$ cat src/rtl/half_fixed_bias_relu_packer.sv
// Bias-add + saturate + optional ReLU on a serial row stream, repacked MULTS-wide per output word.
// Latency: first output word one cycle after the last sample of a frame; a frame emits in HEIGHT/MULTS cycles.
// Backpressure: none; ping-pong banks absorb one frame while the previous one drains, downstream must accept.
//
// Ports:
//   clk, rst             clock, synchronous active-high reset
//   in_valid, in_data    serial upstream samples, one row per valid cycle
//   load_bias, bias_in   bias load window, MULTS bias words per cycle
//   out_valid, out_data  packed activations, out_data[0] holds the lower row index
//   frame_done           one-cycle pulse with the last word of each frame
module half_fixed_bias_relu_packer #(
  parameter int BITS   = 16,
  parameter int HEIGHT = 10,
  parameter int MULTS  = 2,
  parameter int RELU   = 1
) (
  input  logic            clk,
  input  logic            rst,
  input  logic            in_valid,
  input  logic [BITS-1:0] in_data,
  input  logic            load_bias,
  input  logic [BITS-1:0] bias_in [MULTS],
  output logic            out_valid,
  output logic [BITS-1:0] out_data [MULTS],
  output logic            frame_done
);

  localparam int WORDS = HEIGHT / MULTS;
  localparam int IW    = (HEIGHT > 1) ? $clog2(HEIGHT) : 1;
  localparam int WW    = (WORDS > 1) ? $clog2(WORDS) : 1;

  localparam logic [IW-1:0]   IDX_LAST = IW'(HEIGHT - 1);
  localparam logic [WW-1:0]   W_LAST   = WW'(WORDS - 1);
  localparam logic [BITS-1:0] SAT_MAX  = {1'b0, {(BITS-1){1'b1}}};
  localparam logic [BITS-1:0] SAT_MIN  = {1'b1, {(BITS-1){1'b0}}};

  typedef enum logic {
    S_IDLE,
    S_EMIT
  } state_t;

  // ---------------------------------------------------------------
  // Bias registers
  // ---------------------------------------------------------------
  logic [BITS-1:0] bias [HEIGHT];
  logic [WW-1:0]   load_cnt;

  always_ff @(posedge clk) begin
    if (rst) begin
      load_cnt <= '0;
      for (int i = 0; i < HEIGHT; i++) begin
        bias[i] <= '0;
      end
    end else if (load_bias) begin
      for (int k = 0; k < MULTS; k++) begin
        bias[IW'(int'(load_cnt) * MULTS + k)] <= bias_in[k];
      end
      load_cnt <= (load_cnt == W_LAST) ? '0 : load_cnt + 1'b1;
    end else begin
      load_cnt <= '0;
    end
  end

  // ---------------------------------------------------------------
  // Collect side: bias add, saturation, ReLU
  // ---------------------------------------------------------------
  logic [IW-1:0]   idx;
  logic            wbank;
  logic [1:0]      full;
  logic [1:0]      full_next;
  logic            collect;
  logic            collect_last;
  logic [BITS:0]   sum;
  logic [BITS-1:0] sat;
  logic [BITS-1:0] act;

  // Bias loading owns the cycle: samples arriving during a load window are dropped.
  assign collect      = in_valid && !load_bias;
  assign collect_last = collect && (idx == IDX_LAST);

  always_comb begin
    sum = {in_data[BITS-1], in_data} + {bias[idx][BITS-1], bias[idx]};
    // One guard bit is enough: overflow shows as the two top bits disagreeing,
    // and the guard bit gives the true sign of the unclamped sum.
    if (sum[BITS] != sum[BITS-1]) begin
      sat = sum[BITS] ? SAT_MIN : SAT_MAX;
    end else begin
      sat = sum[BITS-1:0];
    end
    act = sat;
    if ((RELU != 0) && sat[BITS-1]) begin
      act = '0;
    end
  end

  always_ff @(posedge clk) begin
    if (rst) begin
      idx   <= '0;
      wbank <= 1'b0;
      full  <= 2'b00;
    end else begin
      if (load_bias) begin
        idx <= '0;
      end else if (in_valid) begin
        idx <= collect_last ? '0 : idx + 1'b1;
        if (collect_last) begin
          wbank <= ~wbank;
        end
      end
      full <= full_next;
    end
  end

  // ---------------------------------------------------------------
  // Frame storage (data needs no reset: validity lives in the full flags)
  // ---------------------------------------------------------------
  logic [BITS-1:0] bank [2][HEIGHT];

  always_ff @(posedge clk) begin
    if (!rst && collect) begin
      bank[wbank][idx] <= act;
    end
  end

  // ---------------------------------------------------------------
  // Emit FSM
  // ---------------------------------------------------------------
  state_t        state;
  state_t        state_next;
  logic          rbank;
  logic          rbank_next;
  logic          rbank_oth;
  logic [WW-1:0] w;
  logic [WW-1:0] w_next;
  logic          emit_last;

  assign rbank_oth = ~rbank;

  always_ff @(posedge clk) begin
    if (rst) begin
      state <= S_IDLE;
      rbank <= 1'b0;
      w     <= '0;
    end else begin
      state <= state_next;
      rbank <= rbank_next;
      w     <= w_next;
    end
  end

  always_comb begin
    state_next = state;
    rbank_next = rbank;
    w_next     = w;
    emit_last  = 1'b0;
    out_valid  = 1'b0;
    frame_done = 1'b0;
    for (int k = 0; k < MULTS; k++) begin
      out_data[k] = '0;
    end

    case (state)
      S_IDLE: begin
        if (|full) begin
          // Banks fill and drain in the same alternating order, so rbank is
          // normally the oldest full bank; fall back to the other one if not.
          state_next = S_EMIT;
          rbank_next = full[rbank] ? rbank : rbank_oth;
          w_next     = '0;
        end
      end

      S_EMIT: begin
        out_valid = 1'b1;
        for (int k = 0; k < MULTS; k++) begin
          out_data[k] = bank[rbank][IW'(int'(w) * MULTS + k)];
        end
        if (w == W_LAST) begin
          frame_done = 1'b1;
          emit_last  = 1'b1;
          rbank_next = rbank_oth;
          w_next     = '0;
          // Back-to-back burst if the next frame is already waiting.
          state_next = full[rbank_oth] ? S_EMIT : S_IDLE;
        end else begin
          w_next = w + 1'b1;
        end
      end

      default: begin
        state_next = S_IDLE;
      end
    endcase
  end

  // Clear of the drained bank and set of the freshly filled bank target
  // different banks, so both land in the same cycle.
  always_comb begin
    full_next = full;
    if (emit_last) begin
      full_next[rbank] = 1'b0;
    end
    if (collect_last) begin
      full_next[wbank] = 1'b1;
    end
  end

endmodule

$ cat config.mk
export PLATFORM = asap7
export DESIGN_NAME = half_fixed_bias_relu_packer
export DESIGN_NICKNAME = d
export VERILOG_FILES = /design/src/rtl/half_fixed_bias_relu_packer.sv
export SDC_FILE = /design/constraint.sdc
export NUM_CORES = 1
export LEC_CHECK = 0
export ABC_AREA = 0
export BUFFER_PORTS_ARGS = -buffer_cell BUFx4_ASAP7_75t_R
export CAP_MARGIN = 20
export CORE_UTILIZATION = 35
export CORNER = BC
export CTS_BUF_LIST = BUFx8_ASAP7_75t_R
export CTS_CLUSTER_SIZE = 16
export DETAILED_ROUTE_END_ITERATION = 10
export GPL_TIMING_DRIVEN = 0
export SLEW_MARGIN = 5
export SYNTH_ARGS = -nofsm -noshare
export SYNTH_HDL_FRONTEND = slang
export SYNTH_SLANG_ARGS = --single-unit
$ cat constraint.sdc
# times in ps, capacitances in fF
create_clock -name clk -period 1230 [get_ports clk]
set_clock_uncertainty 20 [all_clocks]
set_input_delay 123 -clock clk [delete_from_list [all_inputs] [get_ports clk]]
set_output_delay 123 -clock clk [all_outputs]
set_load 1 [all_outputs]
==> results of run 1 <==
## report_power, final
group	internal, mW	switching, mW	leakage, nW
clock	0.340	0.272	14.7
combinational	0.112	0.154	226
sequential	0.742	0.0173	84.0
total	1.19	0.443	325
## per-stage QoR
stage                      util  hold WS, ps
after floorplan               -         14.4
after CTS                 0.384         15.9
after global placement    0.369         15.2
final                     0.384         15.9
after detailed placement  0.369         15.5
after global routing      0.384         16.3
## routing by layer
layer / vias to the layer above / GRT usage
M4: 235 / 0.0274
M3: 2050 / 0.221
M7: - / 0
M6: 0 / 0
M5: 2 / 0.0232
M2: 18000 / 0.267
M1: 11800 / -
## cell usage after synthesis, types with 21 or more instances
library cell,instances
NOR2x1,271
AND3x1,71
DFFHQNx1,576
OR2x2,28
AO32x1,52
INVx1,324
OR4x1,39
AOI21x1,29
AO21x1,482
OA211x2,208
NAND2x1,266
AND2x2,200
OA21x2,159
BUFx2,276
OAI22x1,21
OR3x1,175
OAI21x1,85
## how the worst max path moves through the flow
stage	endpoint	cells past startpoint	start
2_1_floorplan	bank[1][42]	22	flip-flop
3_3_place_gp	bank[1][57]	20	flip-flop
3_5_place_dp	bank[1][57]	20	flip-flop
4_1_cts	bank[1][57]	20	flip-flop
5_1_grt	bank[1][57]	20	flip-flop
6_report	bank[1][57]	20	flip-flop
## area by class of cell
class                   instances  area [sq um]  share of cell area
plain buffers                 302          23.1              0.0507
clock buffers                  91          15.9              0.0350
clock inverters                32          1.94             0.00426
inverters                     324          14.2              0.0311
multi-input cells            2203           214               0.471
flip-flops and latches        576           168               0.369
well taps                     318          9.27              0.0204
tie cells                       2        0.0875            0.000192
repair buffers                 82          8.37              0.0184
## flip-flops by register name, indices dropped and copies added (netlist names), named ones only
signal and count:
rbank 1, bias 256, w 3, bank 300, wbank 1, full 2
state 1, load_cnt 3, idx 4
## cell families after synthesis
logic type,after synthesis,share of synthesized area
AOI/OAI and AO/OA,1096,0.271
xor gates and xnor gates,20,0.00768
adders and majority gates,11,0.00379
buffers and inverters,626,0.0888
DFF,576,0.400
other,1,0.000104
and+or+nand+nor,1076,0.228
==> results.py, run 1 <==
metrics = {
    "critical_path": {
        "critPathSlowestCell": "FAx1",
        "timing_worst_setup_path_type": "reg2reg",
        "cp_common_cell": "BUFx2",
        "cp-start-kind": "flip-flop",
        "r2r-end": "bank[1][57]",
        "crit_path_end_kind": "flip-flop",
        "crit_family": "simple AND/OR/NAND/NOR gates",
        "worst_ep_arrival_time_ps": 718,
        "r2r_slack_ps": 555,
        "required_ps": 1274,
        "crit_chain": "BUFx2 > BUFx2 > BUFx2 > OR3x1 > NAND3x1 > AND4x1 > AND3x1 > AND3x2 > AO31x2 > AOI21x1 > MAJx2 > MAJx2 > FAx1 > INVx1 > AND2x2 > OA211x2 > NOR2x1 > AND4x1 > BUFx2 > AO21x1",
        "critPathMaxFanout": 10,
        "crit_path_max_incr_delay_ps": 76,
        "critical_path_buf_inv_count": 5,
        "reg2reg_depth": 20,
    },
    "place": {
        "dp.cells": 3807,
        "dp.final_hpwl_um": 9370,
        "dp_worst_setup_slack_ps": 549,
        "place_congestion": 0.617,
        "placed_area_sq_um": 437,
        "portBuffers": 82,
    },
    "sta": {
        "hold_viol_final": 0,
        "tightest_slew_ps": 107,
        "fmax_mhz": 1480,
        "fin_crit_ps": 675,
        "fin_crit_sh": 0.548,
        "tns_ps": 0,
        "rsz0062_at_grt": "no",
        "maxSlewHeadroom": 0.667,
        "slew_violations": 0,
        "setup_ws_ps": 555,
        "setup_violations": 0,
    },
    "floorplanning": {
        "core.rowCount": 127,
        "die_h_um": 36.6,
        "dieArea_sq_um": 1340,
        "initial_utilization": 0.354,
        "die_w_um": 36.6,
        "coreArea_sq_um": 1190,
        "io_pins": 86,
    },
    "drt": {
        "ant_nets": 0,
        "vias_per_cell": 8.16,
        "m3_length_um": 6020,
        "drt_iter0_drc": 720,
        "m2Wirelength_um": 5050,
        "drc_errors": 0,
        "dr.max_layer_used": "M6",
        "wl_per_cell_um": 3.25,
        "first_pass_iters": 4,
        "wirelength_um": 12800,
        "vias": 32100,
        "m4_length_um": 1330,
    },
    "cts": {
        "cts_buffer_depth": 3,
        "clkLatencyLatePin_ps": 73,
        "clock_sinks": 576,
        "cts_resized": 0,
        "numCtsBuffers": 69,
        "cts.clk_slew.worst_paths_ps": 13,
        "clockRootBuffer": "BUFx8",
        "h-tree-depth": 3,
        "cts_tree": "done",
        "post-cts-setup-buffers": 0,
        "hold_buffers": 0,
    },
    "logic_synthesis": {
        "yosys_register_bits": 576,
        "ys.flop_type": "DFFHQNx1",
        "syn_inst": 3406,
        "ys_types": 42,
        "yosysSeqAreaShare": 0.400,
        "synth.largest_area_cell": "DFFHQNx1",
        "synth.avg_cell_area_sq_um": 0.123,
        "synthArstFlopShare": 0,
        "synth.top_cell.area_share": 0.400,
        "synthesis.area_sq_um": 419,
        "yosys_warnings": 1,
        "synthTopCellsByArea": "DFFHQNx1, AO21x1, OA211x2",
    },
    "grt": {
        "grt_max_degree": 12,
        "grt_overflow": 0,
        "grtUsageTotal": 0.111,
        "grt_pass1_wl_um": 17800,
        "grt_pass1_vias": 27200,
    },
    "pwr": {
        "cellPowerDensity_nw_per_um2": 3600,
        "finalPower_mw": 1.64,
        "ir_worst_vdd_mv": 1.11,
        "p_leak_nw": 325,
    },
    "min_path": {
        "hold_path_depth": 1,
        "holdCritPathClass": "reg2reg",
        "min_to": "bank[1][73]",
        "worstHoldStart": "bank[1][73]",
    },
    "cells_and_area": {
        "fin_nets": 3614,
        "diodes": 0,
        "drive_gt1_frac": 0.316,
        "fillers": 5809,
        "fin_area_sq_um": 455,
        "final_common_cell": "DFFHQNx1",
        "fin_cells": 3930,
        "layout_common_cells": "DFFHQNx1, AO21x1, INVx1",
        "syn_to_final_growth_pct": 8.48,
    },
    "run": {
        "drv_cap": 0,
    },
    "status": {
        "status": "finished clean",
    },
}
Power figures use the tool's default switching activity.
==> run 2: changes to the inputs <==
==> constraint.sdc (replaced) <==
# times in ps, capacitances in fF
create_clock -name clk -period 560 [get_ports clk]
set_clock_uncertainty 20 [all_clocks]
set_input_delay 56 -clock clk [delete_from_list [all_inputs] [get_ports clk]]
set_output_delay 56 -clock clk [all_outputs]
set_load 1 [all_outputs]
==> run 2 against run 1 <==
Hold slack got worse by 9.3 ps; worst setup slack got worse by 540 ps; flip-flop and latch count did not move; critical endpoint is now bank[1][28]; critical path depth rose by 3; first-iteration DRC count fell by 4.9%.
==> results.py, run 2 (synthesis gave the netlist of run 1 again) <==
metrics = {
    "status": {
        "status": "finished clean",
    },
    "cts": {
        "clkLatencyLatePin_ps": 74,
        "h-tree-depth": 3,
        "clockRootBuffer": "BUFx8",
        "cts_buffer_depth": 3,
        "numCtsBuffers": 69,
        "cts.clk_slew.worst_paths_ps": 12,
        "clock_sinks": 576,
        "cts_tree": "done",
    },
    "grt": {
        "grt_pass1_vias": 27600,
        "grtUsageTotal": 0.112,
        "grt_pass1_wl_um": 18000,
        "grt_overflow": 0,
        "grt_max_degree": 20,
    },
    "place": {
        "placed_area_sq_um": 437,
        "dp.cells": 3807,
        "place_congestion": 0.617,
        "dp.final_hpwl_um": 9370,
        "portBuffers": 82,
    },
    "pwr": {
        "p_leak_nw": 333,
        "ir_worst_vdd_mv": 2.44,
        "cellPowerDensity_nw_per_um2": 7840,
    },
    "critical_path": {
        "critPathMaxFanout": 19,
        "cp-start-kind": "flip-flop",
        "worst_ep_arrival_time_ps": 587,
        "required_ps": 598,
        "r2r_slack_ps": 10,
        "r2r-end": "bank[1][28]",
        "timing_worst_setup_path_type": "reg2reg",
        "reg2reg_depth": 23,
        "crit_path_end_kind": "flip-flop",
    },
    "drt": {
        "vias_per_cell": 8.10,
        "wirelength_um": 12900,
        "wl_per_cell_um": 3.21,
        "first_pass_iters": 4,
        "m3_length_um": 6080,
        "m2Wirelength_um": 5100,
        "vias": 32600,
        "drc_errors": 0,
        "drt_iter0_drc": 685,
        "ant_nets": 0,
        "m4_length_um": 1370,
    },
    "cells_and_area": {
        "final_common_cell": "DFFHQNx1",
        "syn_to_final_growth_pct": 10.6,
        "fin_area_sq_um": 464,
        "layout_common_cells": "DFFHQNx1, AO21x1, INVx1",
        "largest_reg_flops": 300,
        "fin_cells": 4028,
        "fin_nets": 3712,
        "largestRegisters": "bank x300, bias x256, idx x4",
        "utilization": 0.391,
        "top_register": "bank",
        "drive_gt1_frac": 0.336,
        "diodes": 0,
    },
    "floorplanning": {
        "coreArea_sq_um": 1190,
        "die_h_um": 36.6,
        "initial_utilization": 0.354,
        "io_pins": 86,
        "die_w_um": 36.6,
        "dieArea_sq_um": 1340,
        "core.rowCount": 127,
    },
    "sta": {
        "hold_viol_final": 0,
        "tightest_slew_ps": 70.4,
        "fin_crit_ps": 550,
        "maxSlewHeadroom": 0.780,
        "setup_violations": 0,
        "slew_violations": 0,
        "fmax_mhz": 1820,
        "fin_crit_sh": 0.981,
        "rsz0062_at_grt": "no",
    },
    "min_path": {
        "hold_path_depth": 3,
        "worstHoldStart": "rst",
        "holdCritPathClass": "in2reg",
    },
    "run": {
        "drv_cap": 0,
    },
}
-- run 2: changes by cell type in the layout (fill, tap and decap cells not counted), sizes merged --
cell	change
BUF	+98
-- run 2: layout make-up --
type	instances	area (sq um)
clock inverters	32	1.94
fillers	5817	721
repair buffers	182	16.3
flip-flops and latches	576	168
plain buffers	300	23.8
clock buffers	91	15.9
multi-input cells	2203	214
inverters	324	14.2
tie cells	2	0.0875
well taps	318	9.27
-- run 2: worst max-delay path by stage --
stage	from	endpoint	slack, ps	depth (start not counted)
finish	flip-flop	bank[1][28]	10	23
global route	flip-flop	bank[0][118]	2	23
CTS	flip-flop	bank[0][117]	0.03	21
detailed placement	flip-flop	bank[1][57]	-121	20
global placement	flip-flop	bank[1][57]	-119	20
floorplan	flip-flop	bank[1][42]	3	22
-- run 2: per-layer routing --
metal | vias up | share of wire | GRT usage
M1 | 12000 | - | -
M2 | 18300 | 0.39 | 0.270
M3 | 2071 | 0.47 | 0.223
M4 | 252 | 0.11 | 0.0276
M5 | 4 | 0.028 | 0.0230
M6 | 0 | 0.000077 | 0
M7 | - | 0 | 0
-- run 2: report_power, final --
| group | leakage, nW | switching (mW) | total, mW | internal, mW |
|---|---|---|---|---|
| registers | 84.1 | 0.0381 | 1.67 | 1.63 |
| clock network | 14.7 | 0.599 | 1.35 | 0.747 |
| logic | 234 | 0.348 | 0.622 | 0.274 |
| total | 333 | 0.985 | 3.63 | 2.65 |
-- run 2: per-stage QoR --
step | setup slack, ps | total power, mW | hold WS (ps) | setup TNS (ps)
after floorplan | 2.61 | 2.15 | 14.4 | 0
after CTS | 0.0311 | 3.62 | 0.458 | 0
after global routing | 2.37 | 3.70 | 4.74 | 0
final | 10.4 | 3.63 | 6.66 | 0
after global placement | -119 | 2.30 | 15.2 | -15435
after detailed placement | -121 | 2.30 | 15.5 | -15641
-- run 2: critical path, stage by stage, from the launching register on --
cell,delay [ps]
DFFHQNx1,42
BUFx6f,20
BUFx6f,15
BUFx4f,19
AND2x4,22
AO21x1,16
OA211x2,27
OR4x1,32
NAND2x1,12
MAJx2,22
AO211x2,23
AO31x2,21
AOI21x1,10
MAJx2,20
MAJx2,21
FAx1,26
BUFx3,20
BUFx6f,15
OR2x2,15
AOI211x1,8
AO221x1,24
OR3x1,26
BUFx6f,21
OAI22x1,15
-- run 2: what timing repair did --
action	CTS	global route
pin swaps	5	14
hold endpoints to repair	259	0
hold buffers	77	0
setup buffers	8	12
endpoints found under the setup margin	300	51
gates resized for setup	40	17
cloned	2	1
==> run 3: changes to the inputs <==
--- a/config.mk
+++ b/config.mk
@@ -8,12 +8,14 @@
 export ABC_AREA = 0
 export BUFFER_PORTS_ARGS = -buffer_cell BUFx4_ASAP7_75t_R
 export CAP_MARGIN = 20
+export CELL_PAD_IN_SITES_DETAIL_PLACEMENT = 1
+export CELL_PAD_IN_SITES_GLOBAL_PLACEMENT = 1
 export CORE_UTILIZATION = 35
 export CORNER = BC
 export CTS_BUF_LIST = BUFx8_ASAP7_75t_R
 export CTS_CLUSTER_SIZE = 16
 export DETAILED_ROUTE_END_ITERATION = 10
-export GPL_TIMING_DRIVEN = 0
+export PLACE_DENSITY_LB_ADDON = 0.1
 export SLEW_MARGIN = 5
 export SYNTH_ARGS = -nofsm -noshare
 export SYNTH_HDL_FRONTEND = slang
==> run 3 against run 2 <==
Combinational power fell by 12%; sequential share of layout area rose by 1.4 points; cell count fell by 5.8%; die area did not move; worst setup slack improved by 2.0 ps; flip-flop and latch count did not move; largest power group unchanged.
==> results.py, run 3 (synthesis gave the netlist of run 1 again) <==
metrics = {
    "critical_path": {
        "required_ps": 596,
        "cp-start-kind": "flip-flop",
        "worst_ep_arrival_time_ps": 583,
        "crit_path_end_kind": "flip-flop",
        "r2r_slack_ps": 12,
        "timing_worst_setup_path_type": "reg2reg",
        "critPathMaxFanout": 24,
    },
    "cells_and_area": {
        "layout_common_cells": "DFFHQNx1, AO21x1, INVx1",
        "final_common_cell": "DFFHQNx1",
        "fin_nets": 3482,
        "utilization": 0.377,
        "syn_to_final_growth_pct": 6.64,
        "top_register": "bank",
        "largest_reg_flops": 300,
        "drive_gt1_frac": 0.291,
        "diodes": 0,
        "largestRegisters": "bank x300, bias x256, idx x4",
        "fillers": 6943,
    },
    "status": {
        "status": "finished clean",
    },
    "drt": {
        "wirelength_um": 11300,
        "drt_iter0_drc": 698,
        "vias": 30100,
        "first_pass_iters": 4,
        "vias_per_cell": 7.94,
        "wl_per_cell_um": 2.98,
        "drc_errors": 0,
        "ant_nets": 0,
    },
    "cts": {
        "cts.clk_slew.worst_paths_ps": 11,
        "cts_buffer_depth": 3,
        "clockRootBuffer": "BUFx8",
        "h-tree-depth": 3,
        "cts_tree": "done",
        "clkLatencyLatePin_ps": 71,
        "numCtsBuffers": 75,
        "clock_sinks": 576,
    },
    "sta": {
        "setup_violations": 0,
        "fmax_mhz": 1830,
        "tns_ps": 0,
        "hold_viol_final": 0,
        "setup_ws_ps": 12.5,
        "whs_ps": 13.9,
        "maxSlewHeadroom": 0.0248,
        "fin_crit_sh": 0.978,
        "slew_violations": 0,
        "fin_crit_ps": 548,
        "tightest_slew_ps": 312,
    },
    "floorplanning": {
        "initial_utilization": 0.354,
        "core.rowCount": 127,
        "io_pins": 86,
        "die_h_um": 36.6,
        "dieArea_sq_um": 1340,
        "coreArea_sq_um": 1190,
        "die_w_um": 36.6,
    },
    "place": {
        "place_congestion": 0.550,
        "dp.final_hpwl_um": 7130,
        "dp_worst_setup_slack_ps": -1.48,
        "portBuffers": 83,
    },
    "run": {
        "drv_cap": 0,
    },
    "grt": {
        "grt_pass1_vias": 28500,
        "grt_overflow": 0,
        "grt_pass1_wl_um": 16600,
        "grtUsageTotal": 0.0989,
        "grt_max_degree": 93,
    },
    "min_path": {
        "holdCritPathClass": "in2reg",
    },
    "pwr": {
        "p_leak_nw": 317,
        "ir_worst_vdd_mv": 1.93,
        "cellPowerDensity_nw_per_um2": 7960,
    },
}
==> run 3: cell count changes in the layout (fill, tap and decap cells not counted), moves of 2 or more <==
cell / before / now
AND3x2: 1 / 3
BUFx2: 339 / 72
BUFx3: 35 / 66
BUFx4f: 7 / 3
BUFx6f: 16 / 18
DFFHQNx2: 2 / 0
DFFHQNx3: 0 / 2
INVx1: 347 / 349
INVx2: 2 / 5
INVx4: 3 / 0
OR3x1: 174 / 172
OR3x2: 1 / 3
==> run 3: worst max-delay path, stage by stage, from the launching register on <==
cell and delay [ps]:
DFFHQNx3 57, INVx1 17, BUFx6f 20, OA211x2 37, OR3x1 20, AND3x1 21, OR3x1 30, AND3x1 17
AO21x1 21, AO31x2 19, AOI21x1 10, MAJx2 21, MAJx2 19, FAx1 32, BUFx3 19, BUFx6f 15
OR2x2 17, AOI211x1 8, AO221x1 24, OR3x2 35, BUFx6f 23, OAI22x1 11
==> run 3: worst paths after layout <==
path | to | from | depth (start not counted)
worst min-delay path | load_cnt[1] | load_bias | 4
worst max register to register | bank[1][103] | flip-flop | 21
worst max-delay path | bank[1][103] | flip-flop | 21
worst min register to register | bank[1][58] | bank[1][58] | 1
==> run 3: layout make-up <==
class                      instances  area, sq um  area share
clock buffer                      92         16.1      0.0360
sequential                       576          168       0.376
timing repair buffer             246         23.5      0.0526
clock inverter                    33         1.84     0.00411
tie                                2       0.0875    0.000196
tap                              318         9.27      0.0207
inverter                         324         14.2      0.0317
multi-input combinational       2203          214       0.479
==> run 3: report_power, final <==
| part | internal (mW) | switching (mW) |
|---|---|---|
| Combinational | 0.256 | 0.292 |
| Sequential | 1.63 | 0.0382 |
| Clock | 0.753 | 0.591 |
| Total | 2.64 | 0.922 |
==> run 3: what timing repair did <==
item | 4_1_cts | 5_1_grt
cloned | 1 | 3
setup buffers | 2 | 7
pin swaps | 1 | 5
gates resized for setup | 1 | 19
setup endpoints to repair | 19 | 168
hold buffers | 71 | 0
endpoints found under the hold margin | 260 | 0
==> run 3: through the flow <==
stage | power (mW) | instance area, sq um | std cells
after floorplan | 2.15 | 419 | 3407
after global placement | 2.23 | 422 | 3586
after detailed placement | 2.23 | 422 | 3586
after CTS | 3.56 | 446 | 3785
after global routing | 3.66 | 447 | 3794
final | 3.56 | 447 | 3794
==> run 3: layer usage <==
| layer | wire (um) | track usage | up-vias |
|---|---|---|---|
| M1 | - | - | 11500 |
| M2 | 4770 | 0.230 | 17300 |
| M3 | 5660 | 0.211 | 1074 |
| M4 | 596 | 0.0201 | 207 |
| M5 | 272 | 0.0177 | 2 |
| M6 | 0 | 0 | 0 |
| M7 | 0 | 0 | - |
